[config.mk]
export PLATFORM = ihp-sg13g2
export DESIGN_NAME = io_timer_irq_m
export DESIGN_NICKNAME = d
export VERILOG_FILES = /design/src/rtl/io_timer_irq_m_pkg.sv /design/src/rtl/io_timer_irq_m_timer_core.sv /design/src/rtl/io_timer_irq_m.sv
export SDC_FILE = /design/constraint.sdc
export NUM_CORES = 1
export LEC_CHECK = 0
export BUFFER_PORTS_ARGS = -buffer_cell sg13g2_buf_2
export CAP_MARGIN = 5
export CORE_ASPECT_RATIO = 1.1
export CORE_UTILIZATION = 45
export CTS_CLUSTER_SIZE = 7
export DETAILED_ROUTE_END_ITERATION = 12
export PLACE_DENSITY = 0.72
export RECOVER_POWER = 50
export SETUP_SLACK_MARGIN = 0.3
export SLEW_MARGIN = 20
export SYNTH_ARGS = -nofsm -noshare
export SYNTH_HDL_FRONTEND = slang
export SYNTH_SLANG_ARGS = --single-unit
[constraint.sdc]
create_clock -name clk -period 1.5 [get_ports clk]
set_input_delay 0.075 -clock clk [delete_from_list [all_inputs] [get_ports clk]]
set_output_delay 0.075 -clock clk [all_outputs]
set_load 0.02 [all_outputs]
[src/rtl/io_timer_irq_m_pkg.sv]
// Shared definitions for the SM80 timer / interrupt-flag IO block.
package io_defs;

    // IO register addresses owned by this block
    localparam logic [15:0] ADDR_DIV  = 16'hFF04;
    localparam logic [15:0] ADDR_TIMA = 16'hFF05;
    localparam logic [15:0] ADDR_TMA  = 16'hFF06;
    localparam logic [15:0] ADDR_TAC  = 16'hFF07;
    localparam logic [15:0] ADDR_IF   = 16'hFF0F;
    localparam logic [15:0] ADDR_IE   = 16'hFFFF;

    // Interrupt bit positions in IF / IE
    localparam int unsigned IRQ_VBLANK = 0;
    localparam int unsigned IRQ_STAT   = 1;
    localparam int unsigned IRQ_TIMER  = 2;
    localparam int unsigned IRQ_SERIAL = 3;
    localparam int unsigned IRQ_JOYPAD = 4;

    // Ticks spent with TIMA reading 00 between overflow and TMA reload
    localparam logic [2:0] RELOAD_TICKS = 3'd4;

    typedef enum logic {
        T_IDLE,
        T_RELOAD
    } timer_state_t;

    // Timer input: enable gated with the system-counter bit chosen by TAC[1:0]
    function automatic logic timer_input(input logic [15:0] sc, input logic [2:0] tac);
        logic bit_sel;
        case (tac[1:0])
            2'b00:   bit_sel = sc[9];
            2'b01:   bit_sel = sc[3];
            2'b10:   bit_sel = sc[5];
            default: bit_sel = sc[7];
        endcase
        return tac[2] & bit_sel;
    endfunction

endpackage

[src/rtl/io_timer_irq_m_timer_core.sv]
// DIV/TIMA/TMA/TAC timer core: system counter, falling-edge detect and reload FSM.
module timer_core_m
    import io_defs::*;
#(
    parameter logic [15:0] DIV_RESET = 16'h0000
) (
    input  logic       clk,
    input  logic       rst,
    input  logic       tick,
    input  logic       we_div,
    input  logic       we_tima,
    input  logic       we_tma,
    input  logic       we_tac,
    input  logic [7:0] wdata,
    output logic [7:0] div_val,
    output logic [7:0] tima_val,
    output logic [7:0] tma_val,
    output logic [7:0] tac_val,
    output logic       timer_irq
);

    timer_state_t state_q, state_d;
    logic [15:0]  sc_q, sc_d;
    logic         tin_q;
    logic         tin;
    logic         tin_fall;
    logic [7:0]   tima_q, tima_d;
    logic [7:0]   tma_q, tma_d;
    logic [2:0]   tac_q, tac_d;
    logic [2:0]   cnt_q, cnt_d;

    // Timer input and its 1->0 transition against last cycle's value
    always_comb begin
        tin      = timer_input(sc_q, tac_q);
        tin_fall = tin_q & ~tin;
    end

    // Plain register next-state: DIV write clears the counter even without a tick
    always_comb begin
        if (we_div) begin
            sc_d = 16'h0000;
        end else if (tick) begin
            sc_d = sc_q + 16'd1;
        end else begin
            sc_d = sc_q;
        end
        tma_d = we_tma ? wdata : tma_q;
        tac_d = we_tac ? wdata[2:0] : tac_q;
    end

    // Reload FSM next-state; a CPU TIMA write always wins
    always_comb begin
        state_d = state_q;
        cnt_d   = cnt_q;
        tima_d  = tima_q;
        case (state_q)
            T_IDLE: begin
                if (we_tima) begin
                    tima_d = wdata;
                end else if (tin_fall) begin
                    if (tima_q == 8'hFF) begin
                        tima_d  = 8'h00;
                        cnt_d   = RELOAD_TICKS;
                        state_d = T_RELOAD;
                    end else begin
                        tima_d = tima_q + 8'd1;
                    end
                end
            end
            T_RELOAD: begin
                if (we_tima) begin
                    // Cancels the pending reload and its interrupt
                    tima_d  = wdata;
                    cnt_d   = 3'd0;
                    state_d = T_IDLE;
                end else if (tick) begin
                    if (cnt_q == 3'd1) begin
                        // Same-cycle TMA write is picked up here
                        tima_d  = tma_d;
                        cnt_d   = 3'd0;
                        state_d = T_IDLE;
                    end else begin
                        cnt_d = cnt_q - 3'd1;
                    end
                end
            end
            default: begin
                state_d = T_IDLE;
            end
        endcase
    end

    // State and register update; reset aborts any pending reload
    always_ff @(posedge clk) begin
        if (rst) begin
            state_q <= T_IDLE;
            sc_q    <= DIV_RESET;
            tin_q   <= 1'b0;
            tima_q  <= 8'h00;
            tma_q   <= 8'h00;
            tac_q   <= 3'b000;
            cnt_q   <= 3'd0;
        end else begin
            state_q <= state_d;
            sc_q    <= sc_d;
            tin_q   <= tin;
            tima_q  <= tima_d;
            tma_q   <= tma_d;
            tac_q   <= tac_d;
            cnt_q   <= cnt_d;
        end
    end

    // Outputs: reload pulse coincides with the edge that loads TMA
    always_comb begin
        timer_irq = (state_q == T_RELOAD) && tick && (cnt_q == 3'd1) && !we_tima;
        tima_val  = (state_q == T_RELOAD) ? 8'h00 : tima_q;
        div_val   = sc_q[15:8];
        tma_val   = tma_q;
        tac_val   = {5'b11111, tac_q};
    end

endmodule

[src/rtl/io_timer_irq_m.sv]
// Timer + IF/IE register block: address decode, read mux and interrupt flags.
module io_timer_irq_m
    import io_defs::*;
#(
    parameter logic [15:0] DIV_RESET = 16'h0000
) (
    input  logic        clk,
    input  logic        rst,
    input  logic        tick,
    input  logic [15:0] addr,
    input  logic        we,
    input  logic [7:0]  wdata,
    output logic [7:0]  rdata,
    output logic        hit,
    input  logic [4:0]  irq_in,
    output logic [7:0]  reg_IF,
    output logic [7:0]  reg_IE
);

    logic       we_div;
    logic       we_tima;
    logic       we_tma;
    logic       we_tac;
    logic       we_if;
    logic       we_ie;
    logic [7:0] div_val;
    logic [7:0] tima_val;
    logic [7:0] tma_val;
    logic [7:0] tac_val;
    logic       timer_irq;
    logic [4:0] set_vec;
    logic [4:0] if_q, if_d;
    logic [7:0] ie_q, ie_d;

    // Write strobe decode
    always_comb begin
        we_div  = we && (addr == ADDR_DIV);
        we_tima = we && (addr == ADDR_TIMA);
        we_tma  = we && (addr == ADDR_TMA);
        we_tac  = we && (addr == ADDR_TAC);
        we_if   = we && (addr == ADDR_IF);
        we_ie   = we && (addr == ADDR_IE);
    end

    timer_core_m #(
        .DIV_RESET (DIV_RESET)
    ) u_timer_core (
        .clk       (clk),
        .rst       (rst),
        .tick      (tick),
        .we_div    (we_div),
        .we_tima   (we_tima),
        .we_tma    (we_tma),
        .we_tac    (we_tac),
        .wdata     (wdata),
        .div_val   (div_val),
        .tima_val  (tima_val),
        .tma_val   (tma_val),
        .tac_val   (tac_val),
        .timer_irq (timer_irq)
    );

    // Set requests; the external timer bit is replaced by the internal reload pulse
    always_comb begin
        set_vec            = irq_in;
        set_vec[IRQ_TIMER] = timer_irq;
    end

    // Flag next-state: a set request beats a same-cycle clear
    always_comb begin
        if_d = (we_if ? wdata[4:0] : if_q) | set_vec;
        ie_d = we_ie ? wdata : ie_q;
    end

    // IF / IE registers
    always_ff @(posedge clk) begin
        if (rst) begin
            if_q <= 5'b00000;
            ie_q <= 8'h00;
        end else begin
            if_q <= if_d;
            ie_q <= ie_d;
        end
    end

    // CPU-facing register views
    always_comb begin
        reg_IF = {3'b111, if_q};
        reg_IE = ie_q;
    end

    // Zero-latency read mux
    always_comb begin
        rdata = 8'hFF;
        hit   = 1'b1;
        case (addr)
            ADDR_DIV:  rdata = div_val;
            ADDR_TIMA: rdata = tima_val;
            ADDR_TMA:  rdata = tma_val;
            ADDR_TAC:  rdata = tac_val;
            ADDR_IF:   rdata = reg_IF;
            ADDR_IE:   rdata = reg_IE;
            default: begin
                rdata = 8'hFF;
                hit   = 1'b0;
            end
        endcase
    end

endmodule

==> results of run 1 <==
==> cell usage after synthesis (3+ instances only) <==
cell type and count:
sg13g2_nand3_1 13, sg13g2_nor4_1 4, sg13g2_nand4_1 13, sg13g2_mux2_1 20, sg13g2_a21oi_1 18, sg13g2_or2_1 5
sg13g2_xor2_1 5, sg13g2_nand2_1 53, sg13g2_o21ai_1 15, sg13g2_nand2b_1 4, sg13g2_dfrbpq_1 53, sg13g2_buf_1 14
sg13g2_and2_1 11, sg13g2_and4_1 4, sg13g2_nor2_1 46, sg13g2_a21o_1 3, sg13g2_nor2b_1 5, sg13g2_xnor2_1 16
sg13g2_a22oi_1 14, sg13g2_nor3_1 16, sg13g2_a221oi_1 13, sg13g2_inv_1 15
==> worst min path at each step <==
| stage | slack, ps | from | depth (start not counted) | endpoint |
|---|---|---|---|---|
| 5_1_grt | 3 | irq_in[0] | 3 | if_q[0] |
| 4_1_cts | 9 | irq_in[4] | 3 | if_q[4] |
| 3_5_place_dp | 260 | irq_in[4] | 3 | if_q[4] |
| 2_1_floorplan | 190 | wdata[0] | 2 | u_timer_core.tac_q[0] |
| 6_report | 20 | rst | 2 | u_timer_core.tma_val[4] |
| 3_3_place_gp | 260 | irq_in[0] | 3 | if_q[0] |
==> sequential cells by signal, summed over array words and instances (netlist names) <==
signal / count
u_timer_core.tima_q: 8
if_q: 5
u_timer_core.tin_q: 1
u_timer_core.state_q: 1
u_timer_core.cnt_q: 3
reg_IE: 8
u_timer_core.sc_q: 16
u_timer_core.tac_q: 3
u_timer_core.tma_val: 8
==> power by group through the flow <==
| stage | Sequential, mW | Clock, mW | Combinational [mW] |
|---|---|---|---|
| 2_1_floorplan | 1.95 | 0 | 0.0634 |
| 3_3_place_gp | 1.95 | 0 | 0.124 |
| 3_5_place_dp | 1.95 | 0 | 0.125 |
| 4_1_cts | 1.92 | 0.551 | 0.127 |
| 5_1_grt | 1.92 | 0.602 | 0.152 |
| 6_report | 1.93 | 0.531 | 0.137 |
==> cell usage in the layout (no fill, tap or decap), drive strengths merged <==
master | netlist | routed
xor2 | 5 | 5
and4 | 4 | 4
nand2 | 54 | 54
nand3b | 1 | 1
xnor2 | 16 | 16
tiehi | 1 | 56
nor3 | 18 | 18
or2 | 6 | 6
and2 | 11 | 11
nor2 | 46 | 46
a21oi | 18 | 18
mux2 | 20 | 20
nor4 | 6 | 6
a22oi | 14 | 14
nand3 | 13 | 13
buf | 20 | 126
nand2b | 4 | 4
dfrbpq | 53 | 53
inv | 15 | 18
a21o | 3 | 3
nor2b | 6 | 6
nand4 | 13 | 13
or3 | 1 | 1
or4 | 1 | 1
and3 | 1 | 1
a221oi | 13 | 13
o21ai | 15 | 15
==> kinds of logic after synthesis <==
family                 Yosys count  share of synthesized area (%)
XOR/XNOR                        21                           5.21
other                            1                          0.124
multiplexers                    20                           6.21
flip-flops                      53                           44.4
buffers and inverters           35                           4.75
AND/OR/NAND/NOR                185                           27.7
AO/OA/AOI/OAI                   63                           11.6
==> repair_timing <==
| action | in CTS | in global routing |
|---|---|---|
| setup buffers | 7 | 26 |
| setup endpoints to repair | 25 | 27 |
| pin swaps | 6 | 36 |
| hold buffers | 0 | 0 |
| resized for setup | 13 | 33 |
==> layer usage <==
| metal | vias up | share of wire [%] | GRT usage (%) |
|---|---|---|---|
| Metal1 | 1634 | - | - |
| Metal2 | 1438 | 54 | 19.6 |
| Metal3 | 102 | 41 | 10.8 |
| Metal4 | 0 | 5.5 | 0 |
| Metal5 | - | 0 | 0 |
==> critical path, stage by stage <==
cell and delay [ps]:
sg13g2_buf_16 60, sg13g2_nor3_2 150, sg13g2_buf_1 110, sg13g2_nand4_1 110
sg13g2_buf_2 110, sg13g2_nor4_1 210, sg13g2_buf_1 230, sg13g2_o21ai_1 110
sg13g2_a221oi_1 180, sg13g2_nor3_1 70
==> cell type report <==
cell class	instances	area (sq um)
fillers	702	5340
multi-input cells	289	3020
flip-flops and latches	53	2620
repair buffers	117	1050
tie cells	56	406
clock buffers	9	131
inverters	15	81.6
clock inverters	3	16.3
==> stage by stage <==
step                area, sq um  hold WS (ps)  worst slack (ps)
floorplan                  6260           185               262
global placement           6770           257               161
detailed placement         6770           261               137
CTS                        7030          9.33               281
global route               7310          3.50               135
finish                     7310          22.1               197
==> results, run 1 <==
- Once the floorplan was initialized, standard cells occupied 46.2% of the core.
- The fraction of power spent switching nets is 15.2%.
- At the end of the flow the core is filled with cells to 57.8%.
- The number of slew-limit violations in the final report is 0.
- The number of cell instances on the worst register-to-register path is 12.
- Data on the critical path arrives at its endpoint at 1420 ps.
- Clock skew on the completed layout was measured at 6.85 ps.
- The final layout contains routed wiring with a total length of 12600 um.
- The height of the chip is 155 um.
- The H-tree level count is 3.
- The area growth from synthesis to layout is 25.1%.
- Summed over all cells, the static leakage comes to 363 nW.
- The congestion estimate from routability-driven global placement came to 0.442.
- The ratio of routed vias to standard cells is 5.86.
- At the worst endpoint, the required time is 1620 ps.
- The worst path in the final design needs a cycle of 1300 ps, including I/O delays and setup.
- The relative contribution of the clock network to total power is 20.5%.
- The half-perimeter wire length of the detailed placement result is 9450 um.
- The die covers 22200 sq um.
- In the detailed route, the total length drawn on Metal4 is 691 um.
- The total number of yosys warnings is 1.
- Counting every instance in the synthesized netlist gives 378.
- For this run, the top clock speed supported by timing is 768 MHz.
- The post-route netlist has 17.0% of its cells at a drive strength greater than 1.
- The standard-cell row count is 31.
- 58 I/O pins were placed.
- The first global-routing pass estimated 18800 um of wire.
- The clock tree buffer depth is 2.
- The internal power of the cells totals 2.20 mW.
- The power per cell area is 355 nW/um^2.
- The average routed wire per standard cell is 23.3 um.
- The synthesized area is 5850 sq um.
- The source of the worst register-to-register timing path is u_timer_core.sc_q[4].
- The worst setup path is captured at a register.
- The number of placed instances, taps included, is 497.
- The Metal2 routed wirelength after detailed routing is 6770 um.
- In the global route stage, overall resource usage came out at 7.38%.
- The combinational share of power is 5.3%.
- The design draws 2.59 mW.
- In this run the critical register-to-register path is captured at u_timer_core.sc_q[6].
- The iteration count of the initial detailed-routing pass is 5.
- The clock drives 53 sinks.
- The unique cell type count in the Yosys netlist is 35.
- In this run the clock root is driven by a sg13g2_buf_4.
- After synthesis the netlist holds a flip-flop and latch count of 53.
- After detailed routing, the number of remaining DRC violations is 0.
- Setup total negative slack on the finished layout was measured at 0 ps.
- The max-fanout violation count is 0.
- The area of the placeable core is 12700 sq um.
- For this run, the number of standard cells in the final layout without fillers is 542.
- The clock tree from TritonCTS is built.
- Averaged over all synthesized cells, the footprint is 15.5 sq um.
- After synthesis, flip-flops and latches occupy 44.4% of the total area.
- The well-tap cell count is 0.
- The slew at the pin closest to its max-slew limit is 305 ps.
- The worst hold path class is input port to register.
- Entering global routing, the biggest net connects 9 pins.
- The number of setup violations in the final report is 0.
- The startpoint class of the critical path is an input port.
- The horizontal die dimension is 144 um.
- The detailed router placed 3174 vias in this run.
- Global routing finished with a remaining overflow of 0.
- In this run, the number of DRC markers left after iteration 0 of detailed routing was 170.
- The final hold violation count is 0.
- After clock tree synthesis, the clock-pin slew on the worst setup and hold paths is 50 ps.
- Yosys attributes the largest share of cell area to sg13g2_dfrbpq_1 44%, sg13g2_nand2_1 6.6%, sg13g2_mux2_1 6.2%.
- The count of nets left with antenna violations after detail routing is 0.
- Buffers inserted during clock tree synthesis total 9.
- The number of maximum-capacitance violations is 0.
- Setup repair after global routing could not meet its margin everywhere.
- The run finished with clean final reports.
- The Metal3 wire length is 5170 um.
- The via count of the first global-routing pass is 2948.
- The number of port buffers is 53.
- The most used flip-flop cell after synthesis is sg13g2_dfrbpq_1.
- The largest total area in the synthesized netlist belongs to sg13g2_dfrbpq_1.
- The final clock period utilization by the worst path is 86.9%.
- The critical path endpoint is u_timer_core.tima_q[2].
- The later pin in the worst-skew pair is clocked with a latency of 240 ps.
- The number of nets in the final layout is 574.
- The peak ir drop on the vdd network is 3390 uV.
- By startpoint and endpoint, the worst setup path is classified as input port to register.
- The setup check on the worst reg-to-reg path leaves a slack of 220 ps.
- Of all nets on the critical path, the largest fanout is 8.
- For this design the total switching power over the nets is 0.394 mW.
- The proportion of netlist area held by the largest area contributor is 44.4%.
- The max-slew headroom at the worst pin is 87.8%.
- The initial antenna violation count is 0.
- The beginning of the critical path is addr[5].
- The repair_antennas step left the layout with diodes totalling 0.
- The share of power burned in registers is 74.2%.
(Power assumes the default switching activity.)
==> inputs of run 2 (changes only) <==
--- a/config.mk
+++ b/config.mk
@@ -11,7 +11,7 @@
 export CORE_UTILIZATION = 45
 export CTS_CLUSTER_SIZE = 7
 export DETAILED_ROUTE_END_ITERATION = 12
-export PLACE_DENSITY = 0.72
+export PLACE_DENSITY = 0.66
 export RECOVER_POWER = 50
 export SETUP_SLACK_MARGIN = 0.3
 export SLEW_MARGIN = 20
==> results, run 2 (synthesized netlist as in run 1, its figures left out) <==
- The minimum clock period is 1260 ps (-44.6 ps).
- The switching component of the power is 0.399 mW (+1.3%).
- The register bank with the most flops is u_timer_core.sc_q.
- The top cell types in the final layout, fill and taps aside, are 68 x sg13g2_buf_1, 56 x sg13g2_tiehi, 53 x sg13g2_nand2_1, 44 x sg13g2_nor2_1, 44 x sg13g2_dfrbpq_1.
- The number of antenna cells inserted is 0 (unchanged).
- The count of nets left with antenna violations after detail routing came to 0 (unchanged).
- The via count of the first global-routing pass is 3025 (+2.6%).
- The H-tree level count is 3 (unchanged).
- The sum of routed wire length over all layers is 12500 um (-1.2%).
- The area of the placeable core is 12700 sq um (unchanged).
- The share of power burned in registers is 73.9% (-0.3 points).
- The total global-route track usage came to 7.55% (+0.17 points).
- The root buffer cell chosen for the clock tree is sg13g2_buf_4.
- The peak ir drop on the vdd network came to 3740 uV (+10%).
- The total number of vias is 3177 (+0.095%).
- The number of setup violations in the final report is 0 (unchanged).
- The total DRC errors in the routed layout is 0 (unchanged).
- The fraction of final layout cells sized beyond drive strength 1 is 16.1% (-0.86 points).
- The max-fanout violation count came to 0 (unchanged).
- The insertion delay to the later sink of the worst-skew pair was 230 ps (about the same).
- The slew at the pin closest to its max-slew limit is 338 ps (+32.1 ps).
- The fraction of power spent switching nets is 15.3% (+0.15 points).
- The max-slew headroom at the worst pin is 86.5% (-1.3 points).
- The clock tree buffer depth came to 2 (unchanged).
- The final clock period utilization by the worst path was 83.9% (-3.0 points).
- The clock skew came to 4.82 ps (-2.03 ps).
- The initial antenna violation count is 0 (unchanged).
- The core utilization of the finished layout came to 58.3% (+0.54 points).
- The clock transition at the register clock pins on the worst setup and hold paths after CTS is 50 ps (about the same).
- The internal power contribution is 2.20 mW (+0.17%).
- The critical path start-end classification is register to register.
- The Metal2 routed wirelength after detailed routing is 6720 um (-0.71%).
- The area growth from synthesis to layout is 26.3%.
- The relative contribution of the clock network to total power is 20.6% (about the same).
- The power per cell area is 353 nW/um^2 (-0.59%).
- The number of port buffers came to 53 (unchanged).
- The number of nets in the final layout is 578 (+0.70%).
- The horizontal die dimension is 144 um (unchanged).
- The leakage dissipation is 354 nW (-2.5%).
- The well-tap cell count is 0 (unchanged).
- The height of the chip is 155 um (unchanged).
- The clock tree from TritonCTS is built.
- The min-delay analysis places its worst path in the category input port to register.
- The full die area is 22200 sq um (unchanged).
- The starting DRC count in detailed routing is 241 (+42%).
- The final weighted congestion in routability-driven placement is 0.436 (-1.4%).
- The run finished with clean final reports.
- The library cell used most frequently in the layout, excluding fill and tap cells, is sg13g2_buf_1.
- The starting density of the core is 46.2% (unchanged).
- The combinational share of power is 5.4% (about the same).
- The setup TNS is 0 ps (unchanged).
- The final hold violation count is 0 (unchanged).
- The number of cells in the finished layout apart from fillers is 546 (+0.74%).
- The detailed router used layers up to and including Metal4.
- The clock sink count is 53 (unchanged).
- The top-level I/O count was 58 (unchanged).
- The startpoint class of the critical path is a register.
- The sum of Metal4 wire segment lengths after detailed routing is 637 um (-7.8%).
- The data arrival at the endpoint of the critical path is 1350 ps (-70 ps).
- The global-route wire length before repair is 19100 um (+2.0%).
- The standard-cell row count was 31 (unchanged).
- The number of placed cells counting well taps is 498 (+0.20%).
- The Metal3 wire length is 5120 um (-1.0%).
- The iteration count of the initial detailed-routing pass came to 4 (-1).
- The biggest fanout along the worst timing path was 6 (-2).
- The number of maximum-capacitance violations is 0 (unchanged).
- Setup repair after global routing could not meet its margin everywhere.
- The half-perimeter wire length of the detailed placement result is 9550 um (+1.1%).
- The ratio of routed vias to standard cells came to 5.82 (-0.64%).
- The number of slew-limit violations in the final report was 0 (unchanged).
- The endpoint class of the critical path is a register.
- The flip-flop count of the largest register after layout is 16 (unchanged).
- The maximum number of pins on one net before global-route repair came to 9 (unchanged).
- The residual overflow from global routing came to 0 (unchanged).
- The worst path required time is 1600 ps (-20 ps).
- The CTS buffer count is 9 (unchanged).
- The achievable frequency is 795 MHz (+3.5%).
- The average routed wire per standard cell was 22.9 um (-1.9%).
- The worst slack on hold paths came to 17.5 ps (-4.62 ps).
==> run 2: cell types whose count changed in the layout (fill, tap and decap cells not counted), moves of 2 or more <==
| cell | change |
|---|---|
| sg13g2_buf_8 | +4 |
| sg13g2_dfrbpq_1 | +3 |
| sg13g2_dfrbpq_2 | -3 |
| sg13g2_nor2_1 | +3 |
| sg13g2_nor2_2 | -3 |
| sg13g2_a21oi_1 | -2 |
| sg13g2_a21oi_2 | +2 |
| sg13g2_buf_1 | -2 |
| sg13g2_dlygate4sd3_1 | +2 |
| sg13g2_nand2_1 | +2 |
| sg13g2_nand2_2 | -2 |
==> run 2: path summary, 6_finish.rpt <==
path | startpoint | endpoint | slack [ps] | cells past startpoint
max | u_timer_core.tac_q[1] | u_timer_core.tima_q[6] | 240 | 7
min | irq_in[0] | if_q[0] | 20 | 3
max reg2reg | u_timer_core.tac_q[1] | u_timer_core.tima_q[6] | 240 | 7
min reg2reg | u_timer_core.tma_val[6] | u_timer_core.tma_val[6] | 320 | 2
==> run 2: power by group through the flow <==
| stage | Clock [mW] | Sequential (mW) | Combinational [mW] |
|---|---|---|---|
| floorplan | 0 | 1.95 | 0.0634 |
| global placement | 0 | 1.95 | 0.127 |
| detailed placement | 0 | 1.95 | 0.128 |
| CTS | 0.563 | 1.92 | 0.133 |
| global route | 0.606 | 1.92 | 0.158 |
| finish | 0.537 | 1.92 | 0.142 |
==> run 2: worst max-delay path, cell delays in order (launching register included) <==
cell and delay [ps]:
sg13g2_dfrbpq_1 230, sg13g2_mux2_1 190, sg13g2_a221oi_1 210, sg13g2_a21o_1 150
sg13g2_buf_8 90, sg13g2_buf_1 80, sg13g2_nand2_1 50, sg13g2_a221oi_1 110
==> run 2: final cells by class <==
cell class / count / area [sq um]
Tie cell: 56 / 406
Timing Repair Buffer: 121 / 1120
Clock buffer: 9 / 131
Fill cell: 726 / 5270
Inverter: 15 / 81.6
Sequential cell: 53 / 2610
Multi-Input combinational cell: 289 / 3010
Clock inverter: 3 / 16.3
==> run 2: repair_timing <==
action | in CTS | in global routing
gates cloned | 0 | 0
resized for setup | 17 | 20
setup endpoints to repair | 23 | 43
endpoints found under the hold margin | 0 | 2
pin swaps | 12 | 29
hold buffers | 0 | 2
setup buffers | 7 | 27
==> run 2: routing by layer <==
metal | vias to the layer above | track usage (%)
Metal1 | 1646 | -
Metal2 | 1420 | 19.8
Metal3 | 111 | 11.2
Metal4 | 0 | 0
Metal5 | - | 0
==> run 2: through the flow <==
stage	setup WS (ps)	total power, mW	cell area, sq um
global placement	127	2.08	6790
floorplan	262	2.02	6260
global route	136	2.69	7380
detailed placement	97.0	2.08	6790
finish	242	2.60	7380
CTS	284	2.62	7090
==> inputs of run 3 (changes only) <==
==> constraint.sdc (replaced) <==
create_clock -name clk -period 1.31 [get_ports clk]
set_input_delay 0.0655 -clock clk [delete_from_list [all_inputs] [get_ports clk]]
set_output_delay 0.0655 -clock clk [all_outputs]
set_load 0.02 [all_outputs]
==> results, run 3 (synthesized netlist as in run 1, its figures left out) <==
- The run finished with clean final reports.
- The CTS buffer count is 9 (unchanged).
- The number of cell instances on the worst register-to-register path is 6 (-1).
- The number of port buffers is 53 (unchanged).
- The worst setup slack for register-to-register paths is 100 ps (-140 ps).
- The count of nets left with antenna violations after detail routing is 0 (unchanged).
- The sum of buffers and inverters on the critical path was 6 (+4).
- The number of slew-limit violations in the final report was 0 (unchanged).
- The max-fanout violation count came to 0 (unchanged).
- The starting density of the core is 46.2% (unchanged).
- The worst setup slack before clock tree synthesis was 23.2 ps (-73.8 ps).
- The area growth from synthesis to layout is 32.7%.
- The data arrival at the endpoint of the critical path came to 1340 ps (about the same).
- The setup TNS is 0 ps (unchanged).
- The number of setup violations in the final report is 0 (unchanged).
- The H-tree level count was 3 (unchanged).
- The clock transition at the register clock pins on the worst setup and hold paths after CTS is 60 ps (about the same).
- The fraction of final layout cells sized beyond drive strength 1 is 22.5% (+6.4 points).
- The worst hold path startpoint is wdata[6].
- The min-delay analysis places its worst path in the category input port to register.
- The final hold violation count is 0 (unchanged).
- The number of antenna cells inserted is 0 (unchanged).
- The worst path required time is 1430 ps (-170 ps).
- The insertion delay to the later sink of the worst-skew pair is 240 ps (about the same).
- The tree is rooted in a sg13g2_buf_4.
- The delay of the slowest critical-path stage came to 180 ps (-50 ps).
- The initial antenna violation count is 0 (unchanged).
- The maximum number of pins on one net before global-route repair came to 9 (unchanged).
- Setup repair after global routing could not meet its margin everywhere.
- The area of the placeable core is 12700 sq um (unchanged).
- The startpoint class of the critical path is an input port.
- The clock sink count is 53 (unchanged).
- The critical path goes through buf_2, nand4_1, or2_2, buf_4, buf_4, buf_8, nor2_1, buf_1, nand2_1, buf_1, nand2_1, a21oi_2.
- The full die area is 22200 sq um (unchanged).
- The sum of routed wire length over all layers was 13300 um (+6.9%).
- The ratio of routed vias to standard cells is 5.79 (-0.42%).
- The horizontal die dimension was 144 um (unchanged).
- The global-route wire length before repair came to 20700 um (+8.1%).
- The via count of the first global-routing pass is 3149 (+4.1%).
- The starting DRC count in detailed routing is 226 (-6.2%).
- The number of nets in the final layout came to 596 (+3.1%).
- The smallest clock period supported by the final layout is computed as 1210 ps.
- The final weighted congestion in routability-driven placement is 0.436 (+0.16%).
- The max-slew headroom at the worst pin is 90.2% (+3.7 points).
- The peak ir drop on the vdd network is 6970 uV (+86%).
- The standard-cell row count is 31 (unchanged).
- The iteration count of the initial detailed-routing pass was 5 (+1).
- The final clock period utilization by the worst path is 92.6%.
- The total of fill cells in the finished design is 687 (-5.4%).
- The total number of vias is 3291 (+3.6%).
- The library cell used most frequently in the layout, excluding fill and tap cells, is sg13g2_buf_1.
- The top-level I/O count was 58 (unchanged).
- Counting flops per register, the top entry is u_timer_core.sc_q.
- The biggest fanout along the worst timing path came to 8 (+2).
- The average routed wire per standard cell is 23.5 um (+2.8%).
- Derived from the worst setup path, the maximum achievable clock frequency is 824 MHz.
- The flip-flop count of the largest register after layout was 16 (unchanged).
- The half-perimeter wire length of the detailed placement result is 9970 um (+4.4%).
- The height of the chip came to 155 um (unchanged).
- The clock tree buffer depth is 2 (unchanged).
- On the critical path the largest part of the delay comes from simple AND/OR/NAND/NOR gates.
- The critical path is of the input port to register type.
- Among all stages on the critical path, the largest delay is contributed by sg13g2_or2_2.
- The clock skew is 11.1 ps (+6.28 ps).
- The leakage dissipation came to 341 nW (-3.5%).
- The total global-route track usage is 8.22% (+0.68 points).
- The worst hold path cell count is 3 (unchanged).
- The clock tree from TritonCTS is built.
- The worst-case hold path end point is u_timer_core.tma_val[6].
- The end of the worst register-to-register path is u_timer_core.tima_q[6].
- The library cells used most frequently in the layout, excluding fill and tap cells, are 76 x sg13g2_buf_1, 56 x sg13g2_tiehi, 47 x sg13g2_buf_2, 44 x sg13g2_dfrbpq_1, 41 x sg13g2_nand2_1.
- The power per cell area is 393 nW/um^2 (+11%).
- The source of the worst register-to-register timing path is u_timer_core.tac_q[1].
- The endpoint class of the critical path is a register.
- The total DRC errors in the routed layout is 0 (unchanged).
- The number of maximum-capacitance violations was 0 (unchanged).
- The well-tap cell count was 0 (unchanged).
- The residual overflow from global routing is 0 (unchanged).
- The beginning of the critical path is addr[11].
- The post-layout worst setup margin is 96.8 ps (-145 ps).
- The slew at the pin closest to its max-slew limit came to 246 ps (-91.8 ps).
==> run 3: where the power goes <==
| group | internal, mW | switching (mW) | total [mW] |
|---|---|---|---|
| clock network | 0.295 | 0.374 | 0.669 |
| registers | 2.19 | 0.00628 | 2.20 |
| logic | 0.0712 | 0.106 | 0.177 |
==> run 3: per-stage QoR <==
stage                     hold slack, ps  std cells  total power [mW]  util, %  instance area, sq um
final                               20.1        568              3.05     61.3                  7760
after detailed placement             240        507              2.39     55.0                  6960
after floorplan                      169        433              2.31        -                  6370
after global placement               239        507              2.38     55.0                  6960
after global routing                9.87        568              3.15     61.3                  7760
after CTS                           1.59        550              3.06     59.2                  7500
==> run 3: final cells by class <==
type	instances	area [sq um]	area share, %
clock buffers	13	160	2.06
clock inverters	3	16.3	0.210
inverters	15	81.6	1.05
flip-flops and latches	53	2610	33.7
repair buffers	139	1340	17.3
multi-input cells	289	3140	40.5
tie cells	56	406	5.24
==> run 3: worst max path at each step <==
stage                                   end  slack, ps  cells past startpoint
finish              u_timer_core.tma_val[5]        100                     12
global route                            hit         20                     10
CTS                   u_timer_core.sc_q[14]        150                      7
detailed placement                 rdata[0]         20                      9
global placement     u_timer_core.tima_q[3]         40                      8
floorplan             u_timer_core.sc_q[14]         80                      6
==> run 3: repair_timing <==
item	CTS	global route
gates resized for setup	27	44
hold endpoints to repair	5	2
setup endpoints to repair	30	61
setup buffers	24	16
hold buffers	3	2
pin swaps	33	32
cloned	0	0
==> run 3: metal layers <==
| layer | wire (um) | track usage (%) | vias to the layer above | share of wire, % |
|---|---|---|---|---|
| Metal1 | - | - | 1690 | - |
| Metal2 | 7160 | 22.2 | 1478 | 54 |
| Metal3 | 5260 | 11.5 | 123 | 39 |
| Metal4 | 926 | 0.223 | 0 | 6.9 |
| Metal5 | 0 | 0 | - | 0 |
==> run 3: worst reg2reg max path, stage by stage (launching register included) <==
cell	delay, ps
sg13g2_dfrbpq_1	240
sg13g2_mux2_1	200
sg13g2_a221oi_1	180
sg13g2_a21o_2	160
sg13g2_o21ai_1	90
sg13g2_o21ai_1	130
sg13g2_a221oi_1	100
